### src/rtl/voice_alloc.sv
// Four-voice note allocator with age-based voice stealing.
// Each voice holds a note number, a velocity and a 2-bit age (0 = newest).
// Active voices always carry distinct ages 0..k-1; the oldest (age 3) is the
// steal victim when a new note arrives and every voice is busy.
module voice_alloc (
   input  logic       i_clk,
   input  logic       i_rst,
   input  logic       i_ce,
   input  logic       i_ev_valid,
   input  logic       i_ev_on,
   input  logic [6:0] i_ev_note,
   input  logic [6:0] i_ev_vel,
   input  logic       i_all_off,
   output logic [6:0] o_note_num_0,
   output logic [6:0] o_note_num_1,
   output logic [6:0] o_note_num_2,
   output logic [6:0] o_note_num_3,
   output logic [6:0] o_note_vel_0,
   output logic [6:0] o_note_vel_1,
   output logic [6:0] o_note_vel_2,
   output logic [6:0] o_note_vel_3,
   output logic [3:0] o_voice_active,
   output logic       o_steal
);

   // Registered voice state
   logic [6:0] r_num    [4];
   logic [6:0] r_vel    [4];
   logic [1:0] r_age    [4];
   logic [3:0] r_active;
   logic       r_steal;

   // Next-state values
   logic [6:0] w_num    [4];
   logic [6:0] w_vel    [4];
   logic [1:0] w_age    [4];
   logic [3:0] w_active;
   logic       w_steal;

   // Event decode and voice search results
   logic       w_note_on;
   logic       w_hit;
   logic [1:0] w_hit_idx;
   logic       w_has_free;
   logic [1:0] w_free_idx;
   logic [1:0] w_victim_idx;
   logic [1:0] w_tgt_idx;

   // A note-on with zero velocity is a note-off by MIDI convention.
   assign w_note_on = i_ev_on && (i_ev_vel != 7'd0);

   // Locate the matching active voice, the lowest free voice and the oldest voice
   always_comb begin
      // NOTE: every combinational output gets a default first so no path leaves it unassigned, which would infer a latch.
      w_hit        = 1'b0;
      w_hit_idx    = 2'd0;
      w_has_free   = 1'b0;
      w_free_idx   = 2'd0;
      w_victim_idx = 2'd0;
      // Scanning downward lets the lowest index win.
      for (int i = 3; i >= 0; i--) begin
         if (r_active[i] && (r_num[i] == i_ev_note)) begin
            w_hit     = 1'b1;
            w_hit_idx = 2'(i);
         end
         if (!r_active[i]) begin
            w_has_free = 1'b1;
            w_free_idx = 2'(i);
         end
         if (r_age[i] == 2'd3) begin
            w_victim_idx = 2'(i);
         end
      end
   end

   assign w_tgt_idx = w_has_free ? w_free_idx : w_victim_idx;

   // Compute the next voice state from the sampled event
   always_comb begin
      for (int i = 0; i < 4; i++) begin
         w_num[i] = r_num[i];
         w_vel[i] = r_vel[i];
         w_age[i] = r_age[i];
      end
      w_active = r_active;
      w_steal  = 1'b0;

      if (i_ce) begin
         if (i_all_off) begin
            // Panic: silence everything but keep the note numbers; any event is dropped.
            for (int i = 0; i < 4; i++) begin
               w_vel[i] = 7'd0;
               w_age[i] = 2'd0;
            end
            w_active = 4'b0000;
         end else if (i_ev_valid) begin
            if (w_note_on) begin
               if (w_hit) begin
                  // Retrigger: only voices newer than the retriggered one age by one.
                  for (int i = 0; i < 4; i++) begin
                     if (r_active[i] && (r_age[i] < r_age[w_hit_idx])) begin
                        w_age[i] = r_age[i] + 2'd1;
                     end
                  end
                  w_vel[w_hit_idx] = i_ev_vel;
                  w_age[w_hit_idx] = 2'd0;
               end else begin
                  // New note: every sounding voice ages; the target is overwritten below.
                  for (int i = 0; i < 4; i++) begin
                     if (r_active[i]) begin
                        w_age[i] = r_age[i] + 2'd1;
                     end
                  end
                  w_num[w_tgt_idx]    = i_ev_note;
                  w_vel[w_tgt_idx]    = i_ev_vel;
                  w_age[w_tgt_idx]    = 2'd0;
                  w_active[w_tgt_idx] = 1'b1;
                  w_steal             = !w_has_free;
               end
            end else if (w_hit) begin
               // Note-off: voices older than the released one close the gap.
               for (int i = 0; i < 4; i++) begin
                  if (r_active[i] && (r_age[i] > r_age[w_hit_idx])) begin
                     w_age[i] = r_age[i] - 2'd1;
                  end
               end
               w_vel[w_hit_idx]    = 7'd0;
               w_age[w_hit_idx]    = 2'd0;
               w_active[w_hit_idx] = 1'b0;
            end
         end
      end
   end

   // Voice state register with synchronous reset
   always_ff @(posedge i_clk) begin
      // NOTE: state registers use non-blocking assignments so every flop samples pre-edge values.
      if (i_rst) begin
         for (int i = 0; i < 4; i++) begin
            r_num[i] <= 7'd0;
            r_vel[i] <= 7'd0;
            r_age[i] <= 2'd0;
         end
         r_active <= 4'b0000;
         r_steal  <= 1'b0;
      end else begin
         for (int i = 0; i < 4; i++) begin
            r_num[i] <= w_num[i];
            r_vel[i] <= w_vel[i];
            r_age[i] <= w_age[i];
         end
         r_active <= w_active;
         r_steal  <= w_steal;
      end
   end

   assign o_note_num_0   = r_num[0];
   assign o_note_num_1   = r_num[1];
   assign o_note_num_2   = r_num[2];
   assign o_note_num_3   = r_num[3];
   assign o_note_vel_0   = r_vel[0];
   assign o_note_vel_1   = r_vel[1];
   assign o_note_vel_2   = r_vel[2];
   assign o_note_vel_3   = r_vel[3];
   assign o_voice_active = r_active;
   assign o_steal        = r_steal;

endmodule

### config.mk
export PLATFORM = ihp-sg13g2
export DESIGN_NAME = voice_alloc
export DESIGN_NICKNAME = d
export VERILOG_FILES = /design/src/rtl/voice_alloc.sv
export SDC_FILE = /design/constraint.sdc
export NUM_CORES = 1
export LEC_CHECK = 0
export ABC_CLOCK_PERIOD_IN_PS = 2650
export BUFFER_PORTS_ARGS = -buffer_cell sg13g2_buf_4
export CELL_PAD_IN_SITES_DETAIL_PLACEMENT = 1
export CELL_PAD_IN_SITES_GLOBAL_PLACEMENT = 1
export CORE_MARGIN = 24
export CORE_UTILIZATION = 45
export DETAILED_ROUTE_END_ITERATION = 16
export PLACE_DENSITY = 0.79
export SYNTH_ARGS = -nofsm -noshare
export SYNTH_HDL_FRONTEND = slang
export SYNTH_SLANG_ARGS = --single-unit
### constraint.sdc
create_clock -name i_clk -period 2.65 [get_ports i_clk]
set_clock_uncertainty 0.15 [all_clocks]
set_input_delay 0.53 -clock i_clk [delete_from_list [all_inputs] [get_ports i_clk]]
set_output_delay 0.53 -clock i_clk [all_outputs]
set_load 0.03 [all_outputs]
# Word-level counts from Yosys, hierarchy flattened
# Memories as Yosys holds them, arrays and structs flattened.
# Cells that the tools add are included.
[totals]
ramBits = 64
rom_bits = 0
out_inout_bits = 61
regBits = 5
latch_bits = 0
word_cells = 233
input_bits = 20
mem_count = 3
[classes]
mul = 0
n_lt_le_gt_ge = 16
n_addsub = 8
shift = 0
mux = 145
n_eq_ne = 9
n_bitwise = 27
n_reduce_logical = 23
div = 0
[mem_list]
columns = ["memory", "words", "width", "rd", "rd_clocked_by_memory_dff", "write_ports", "line_no", "rtl"]
rows = [
  ["r_num", 4, 7, 4, 0, 4, "27", "logic [6:0] r_num [4];"],
  ["r_vel", 4, 7, 4, 0, 4, "28", "logic [6:0] r_vel [4];"],
  ["r_age", 4, 2, 5, 0, 4, "29", "logic [1:0] r_age [4];"],
]
[op_table]
columns = ["operator", "n"]
rows = [
  ["$mux W28", 11],
  ["$mux W2", 91],
  ["$bwmux W28", 3],
  ["$mux W7", 10],
  ["$mux W8", 6],
  ["$and A28 B28 Y28", 1],
  ["$demux W7 S2", 2],
  ["$eq A7 B7 Y1", 4],
  ["$not A28 Y28", 1],
  ["$and A8 B8 Y8", 3],
  ["$mux W4", 5],
  ["$logic_and A1 B1 Y1", 17],
  ["$not A8 Y8", 2],
  ["$mux W1", 13],
  ["$or A1 B1 Y1", 12],
  ["$add A2 B1 Y2 const B", 4],
  ["$demux W2 S2", 2],
  ["$eq A2 B2 Y1 const B", 4],
  ["$gt A2 B2 Y1", 4],
  ["$lt A2 B2 Y1", 4],
  ["$sub A2 B1 Y2 const B", 4],
  ["$reduce_bool A7 Y1", 1],
  ["$ge A3 B3 Y1 const B", 2],
  ["$lt A2 B3 Y1 const B", 2],
  ["other kinds (14)", 20],
]

# Longest topological paths before layout
# Gate-level depths: netlist (run 1).
# An unclocked memory read counts as a cell.
[depth]
depth_word = 22
depth_mapped = 14
mapped_depth_nobuf = 9

# Worst setup path after synthesis (run 1)
# No wires, ideal clock.
[synth_path]
path_type = "input-to-reg"
startpoint = "in i_ev_note[4]"
endpoint = "mem r_age[1][0]"
required_ps = 2362
setup_ps = 138
path_buffers = 2
t_arrival_ps = 2024
setup_slack_ps = 337
stages = 11
path_cell_list = "buf_8 > xor2_1 > nor4_2 > nand4_1 > o21ai_1 > a221oi_1 > buf_4 > o21ai_1 > a221oi_1 > or4_1 > a221oi_1"
[synth_lines]
columns = ["element", "line_no", "rtl"]
rows = [
  ["start: declaration", "11", "input logic [6:0] i_ev_note,"],
  ["end: declaration", "29", ""],
]

==> out/metrics.cfg, run 1 <==
[floorplan]
core-area_sq_um = 17100
die-area_sq_um = 32800
io_pins = 81
nWellTaps = 0
rows = 34
chipWidth_um = 181
die_h_um = 181
initial_utilization_pct = 46.7

[timing]
hold_viol = 0
timing.fmax_ghz = 0.425
setup_viol = 0
drv_fanout = 1
tightest_slew_ns = 0.385
fin_crit_ns = 2.35
rsz0062_at_grt = false
tns_ns = 0
finalCritPeriodShare_pct = 88.8
finalMaxSlewViolations = 0
slew_headroom_pct = 84.6

[route]
avgRoutedWirePerCell_um = 30.1
ant_nets = 0
routed-wl-metal4_um = 826
dr.pass1.iters = 4
vias = 4365
metal2_length_mm = 11.0
wirelength_mm = 21.2
drtIter0Drc = 277
avgViaCountPerCell = 6.22
metal3_length_mm = 9.27
drc = 0

[global_route]
grt_pass1_vias = 4578
overflow = 0
grt_start_max_net_pins = 17
antenna_found_initial = 0
grt_usage_pct = 8.81
grt_pass1_wl_mm = 33.1

[clock_tree]
cts_tree = built
clkTransAtPathRegs_ns = 0.04
ctsHoldBuffers = 0
clockBufferDepth = 2
h-tree-depth = 4
post_cts_resized = 0
cts_root_buf = buf_4
cts_buffers = 17
cts.sinks = 69
postCtsSetupRepairBufs = 0
worstSkewPairLatency_ns = 0.33

[layout]
final_cell_mix = 81 x buf_4, 69 x dfrbpq_1, 69 x tiehi
drive_gt1_share_pct = 16.7
final_util_pct = 58.1
stdcell_area_sq_um = 9920
syn2layout_area_growth_pct = 24.3
layout.cells.most_common = buf_4
nets = 713
fin_cells = 702
diodes = 0

[hold_path]
worstHoldStart = r_vel[2][5]
min_delay_worst_endpoint = r_vel[2][5]
min_path_type = reg2reg
holdPathStages = 2

[logic_synthesis]
yosysSeqAreaShare_pct = 42.4
yosysTopAreaCell = dfrbpq_1
synth_top_area_share_pct = 42.4
synth.area.top_cells = dfrbpq_1 42%, a21oi_1 5.9%, o21ai_1 5.3%, nand2_1 4.7%, xor2_1 4.5%
netlist_instances = 528
avgSynthCellArea_sq_um = 15.1
syn-cell-area_sq_um = 7980
ys_warn_count = 1
ys_ff_latch = 69
synth_cell_types = 35

[worst_setup_path]
critical_path_class = in2reg
required_ns = 2.70
cp-start-kind = input port
crit_path_start = i_ev_note[1]
arrival_ns = 2.40
cp-end-kind = register
rr_startpoint = r_num[1][0]
rr_worst_depth = 10
critPathMaxFanout = 8
r2r-end = r_age[1][0]
rrSetupSlack_ns = 0.37

[placed_design]
io_buffers = 80
dp_hpwl_mm = 17.1
dp.cells = 674
place_congestion = 0.540
placed_area_sq_um = 9470

[run_status]
status = complete, but fails checks
violations = max-fanout violations

[job]
drv_cap = 0

[power_and_ir_drop]
p_per_area_nw_per_um2 = 238
vdd_drop_max_mv = 3.08
p_leak_nw = 434

-- where the power goes --
group / internal [mW] / switching (mW)
clock: 0.467 / 0.321
sequential: 1.42 / 0.00576
combinational: 0.0514 / 0.0983
-- through the flow --
stage / setup slack [ns] / total power [mW] / hold slack [ns]
after floorplan: 0.337 / 1.54 / 0.222
after global placement: 0.0415 / 1.58 / 0.148
after detailed placement: -0.000235 / 1.58 / 0.156
after CTS: 0.318 / 2.37 / 0.164
after global routing: 0.130 / 2.44 / 0.184
final: 0.297 / 2.36 / 0.162
-- state kept, by name (all words and copies together) (netlist names) --
register / count
r_vel: 28
r_age: 8
o_steal: 1
o_voice_active: 4
r_num: 28
-- how the worst max path moves through the flow --
stage / slack, ns / cells after the start / end
floorplan: 0.34 / 11 / r_age[1][0]
global placement: 0.04 / 11 / r_age[1][0]
detailed placement: -0.0002 / 11 / r_age[1][0]
CTS: 0.32 / 11 / r_age[1][0]
global route: 0.13 / 11 / r_age[1][0]
finish: 0.30 / 11 / r_age[1][0]
-- logic make-up (layout without fill, tap and decap cells) --
logic type / Yosys count / count (layout) / share of synthesized area (%)
AO/OA/AOI/OAI: 149 / 149 / 18.7
XOR/XNOR: 28 / 28 / 5.09
buffers and inverters: 64 / 170 / 7.50
flip-flops: 69 / 69 / 42.4
multiplexers: 14 / 14 / 3.18
other: 1 / 69 / 0.0910
AND/OR/NAND/NOR: 203 / 203 / 23.0
-- synth_stat cells (all sizes together) --
cell type,instances
dfrbpq,69
nand2,55
a21oi,54
buf,50
o21ai,47
nor2,42
a22oi,31
and2,29
xor2,25
nand3,20
inv,14
mux2,14
nor4,13
nor3,11
a221oi,9
a21o,8
nand2b,6
nor2b,5
or2,5
and3,4
and4,4
nand4,4
or4,3
xnor2,3
nand3b,1
or3,1
tiehi,1
-- critical path, cell delays in order --
cell      delay (ns)
buf_4           0.09
xor2_1          0.12
nor4_2          0.29
and2_1          0.22
o21ai_1         0.16
a221oi_1        0.28
buf_2           0.20
nand2_2         0.13
a221oi_1        0.18
or4_1           0.14
a221oi_1        0.08
-- routing by layer --
metal | global-route usage [%] | vias up | share of wire (%)
Metal1 | - | 2175 | -
Metal2 | 22.6 | 2032 | 52
Metal3 | 13.6 | 152 | 44
Metal4 | 0.0809 | 6 | 3.9
Metal5 | 0 | - | 0.11
-- layout make-up --
class	count	area [sq um]
multi-input combinational	394	3990
timing repair buffer	128	1520
clock buffer	17	392
sequential	69	3380
clock inverter	11	59.9
fill	1194	7170
inverter	14	76.2
tie	69	501
(Power assumes the default switching activity.)
==> run 2, diff against run 1 <==
==> config.mk (replaced) <==
export PLATFORM = ihp-sg13g2
export DESIGN_NAME = voice_alloc
export DESIGN_NICKNAME = d
export VERILOG_FILES = /design/src/rtl/voice_alloc.sv
export SDC_FILE = /design/constraint.sdc
export NUM_CORES = 1
export LEC_CHECK = 0
export ABC_CLOCK_PERIOD_IN_PS = 2000
export BUFFER_PORTS_ARGS = -buffer_cell sg13g2_buf_4
export CELL_PAD_IN_SITES_DETAIL_PLACEMENT = 1
export CELL_PAD_IN_SITES_GLOBAL_PLACEMENT = 1
export CORE_MARGIN = 24
export CORE_UTILIZATION = 41
export DETAILED_ROUTE_END_ITERATION = 16
export PLACE_DENSITY = 0.76
export SYNTH_ARGS = -nofsm -noshare
export SYNTH_HDL_FRONTEND = slang
export SYNTH_SLANG_ARGS = --single-unit
==> constraint.sdc (replaced) <==
create_clock -name i_clk -period 2 [get_ports i_clk]
set_clock_uncertainty 0.15 [all_clocks]
set_input_delay 0.4 -clock i_clk [delete_from_list [all_inputs] [get_ports i_clk]]
set_output_delay 0.4 -clock i_clk [all_outputs]
set_load 0.03 [all_outputs]
==> out/metrics.cfg, run 2 (same netlist as run 1, synthesis figures left out) <==
[power_and_ir_drop]
vdd_drop_max_mv = 5.89  ; was 3.08 mV
p_switching_mw = 0.718  ; was 0.425 mW
switching_share_pct = 18.3  ; was 18.0%
p_leak_nw = 435  ; was 434 nW
power.share.clock_pct = 44.8  ; was 33.4%
power.internal_mw = 3.21  ; was 1.94 mW
p_per_area_nw_per_um2 = 331  ; was 238 nW/um^2
pwr-share-comb_pct = 7.0  ; was 6.3%
p_seq_share_pct = 48.1  ; was 60.3%
power_mw = 3.92  ; was 2.36 mW

[clock_tree]
cts_buffers = 17  ; unchanged
clkTransAtPathRegs_ns = 0.03  ; was 0.04 ns
cts_root_buf = buf_8  ; was buf_4
cts_tree = built  ; unchanged
ctsHoldBuffers = 0  ; unchanged
cts.sinks = 69  ; unchanged
clockBufferDepth = 2  ; unchanged
worstSkewPairLatency_ns = 0.30  ; was 0.33 ns
h-tree-depth = 4  ; unchanged

[worst_setup_path]
rr_worst_depth = 15  ; was 10
crit_path_start = r_num[2][2]  ; was i_ev_note[1]
cp-start-kind = register  ; was input port
crit_end = r_age[1][1]  ; was r_age[1][0]
critical_path_class = reg2reg  ; was in2reg
arrival_ns = 2.20  ; was 2.40 ns
r2r-end = r_age[1][1]  ; was r_age[1][0]
critPathMaxFanout = 3  ; was 8
required_ns = 2.01  ; was 2.70 ns
rrSetupSlack_ns = -0.19  ; was 0.37 ns
cp-end-kind = register  ; unchanged
rr_startpoint = r_num[2][2]  ; was r_num[1][0]

[route]
metal3_length_mm = 11.0  ; was 9.27 mm
avgRoutedWirePerCell_um = 33.0  ; was 30.1 um
routed-wl-metal4_mm = 1.99  ; was 826 um
avgViaCountPerCell = 6.26  ; was 6.22
vias = 5259  ; was 4365
drtIter0Drc = 360  ; was 277
wirelength_mm = 27.7  ; was 21.2 mm
metal2_length_mm = 14.6  ; was 11.0 mm
dr.pass1.iters = 4  ; unchanged
ant_nets = 0  ; unchanged
routed.top_layer = Metal5  ; unchanged
drc = 0  ; unchanged

[timing]
tightest_slew_ns = 0.319  ; was 0.385 ns
slew_headroom_pct = 87.3  ; was 84.6%
setup_viol = 52  ; was 0
drv_fanout = 1  ; unchanged
setup_slack_ns = -0.185  ; was 0.297 ns
finalMaxSlewViolations = 0  ; unchanged
timing.fmax_ghz = 0.458
hold_viol = 0  ; unchanged
rsz0062_at_grt = true  ; was false
fin_crit_ns = 2.19
finalCritPeriodShare_pct = 109

[layout]
final_cell_mix = 147 x buf_1, 84 x buf_4, 69 x tiehi  ; was 81 x buf_4, 69 x dfrbpq_1, 69 x tiehi
layout.cells.most_common = buf_1  ; was buf_4
diodes = 0  ; unchanged
stdcell_area_sq_um = 11900  ; was 9920 sq um
nets = 851  ; was 713
top_regs = r_num (28), r_vel (28), r_age (8)  ; unchanged
drive_gt1_share_pct = 24.0  ; was 16.7%
syn2layout_area_growth_pct = 48.8  ; was 24.3%
n_fill_cell = 1295  ; was 1194

[global_route]
overflow = 0  ; unchanged
grt_pass1_wl_mm = 37.5  ; was 33.1 mm
grt_pass1_vias = 5070  ; was 4578
grt_usage_pct = 9.31  ; was 8.81%
grt_start_max_net_pins = 17  ; unchanged
antenna_found_initial = 0  ; unchanged

[floorplan]
die_h_um = 188  ; was 181 um
nWellTaps = 0  ; unchanged
chipWidth_um = 188  ; was 181 um
io_pins = 81  ; unchanged
core-area_sq_um = 18900  ; was 17100 sq um
rows = 36  ; was 34
initial_utilization_pct = 42.1  ; was 46.7%
die-area_sq_um = 35200  ; was 32800 sq um

[job]
drv_cap = 0  ; unchanged

[placed_design]
place_congestion = 0.533  ; was 0.540
io_buffers = 80  ; unchanged
dp_hpwl_mm = 18.9  ; was 17.1 mm
placed_area_sq_um = 10300  ; was 9470 sq um

[run_status]
violations = max-fanout violations, negative setup slack  ; was max-fanout violations
status = complete, but fails checks  ; unchanged

[hold_path]
min_path_type = reg2reg  ; unchanged

## run 2: changes by cell type in the layout (fill, tap and decap cells not counted), moves of 14 or more
| cell | delta |
|---|---|
| dfrbpq_2 | +14 |
| buf_16 | +17 |
| buf_1 | +104 |
| dfrbpq_1 | -14 |
## run 2: per-layer routing
metal,global-route usage (%),vias up
Metal5,0,-
Metal4,0.261,4
Metal3,13.9,282
Metal2,24.3,2524
Metal1,-,2449
## run 2: worst min path at each step
| stage | startpoint | endpoint | slack [ns] | depth (start not counted) |
|---|---|---|---|---|
| 2_1_floorplan | r_vel[3][5] | r_vel[3][5] | 0.22 | 2 |
| 3_3_place_gp | r_vel[0][1] | r_vel[0][1] | 0.15 | 2 |
| 3_5_place_dp | r_vel[2][1] | r_vel[2][1] | 0.15 | 2 |
| 4_1_cts | r_vel[2][1] | r_vel[2][1] | 0.17 | 2 |
| 5_1_grt | r_vel[0][3] | r_vel[0][3] | 0.19 | 2 |
| 6_report | r_vel[0][4] | r_vel[0][4] | 0.17 | 2 |
## run 2: critical path: stages, from the launching register on
cell      delay (ns)
dfrbpq_2        0.20
xor2_1          0.12
nor4_2          0.21
buf_1           0.13
a22oi_1         0.08
a21o_1          0.17
buf_1           0.09
a221oi_1        0.14
buf_2           0.14
o21ai_1         0.11
buf_1           0.12
buf_1           0.08
buf_1           0.07
nand2_1         0.04
nand3_1         0.10
a22oi_1         0.10
## run 2: timing repair
| item | in CTS | in global routing |
|---|---|---|
| setup buffers | 15 | 39 |
| setup endpoints to repair | 22 | 60 |
| resized for setup | 13 | 55 |
| pin swaps | 12 | 79 |
## run 2: area by class of cell
class | count | area (sq um) | area share (%)
clock buffer | 17 | 749 | 6.31
clock inverter | 11 | 59.9 | 0.504
inverter | 14 | 76.2 | 0.642
multi-input combinational | 394 | 4190 | 35.3
sequential | 69 | 3410 | 28.7
tie | 69 | 501 | 4.22
timing repair buffer | 266 | 2890 | 24.3
## run 2: per-stage QoR
stage                     hold slack [ns]  setup TNS, ns  worst slack (ns)  utilization, %  cells
after floorplan                     0.221          -4.15            -0.126               -    596
after global placement              0.145         -13.46            -0.341            54.5    766
after detailed placement            0.154         -15.79            -0.342            54.5    766
after CTS                           0.170        -0.0147           -0.0147            59.8    807
after global routing                0.188          -6.22            -0.313            62.7    840
final                               0.171          -2.64            -0.185            62.7    840
## run 2: power by group through the flow
stage,Sequential (mW),Clock [mW],Combinational (mW)
2_1_floorplan,1.91,0,0.143
3_3_place_gp,1.90,0,0.225
3_5_place_dp,1.90,0,0.232
4_1_cts,1.89,1.78,0.241
5_1_grt,1.89,1.85,0.296
6_report,1.89,1.76,0.276
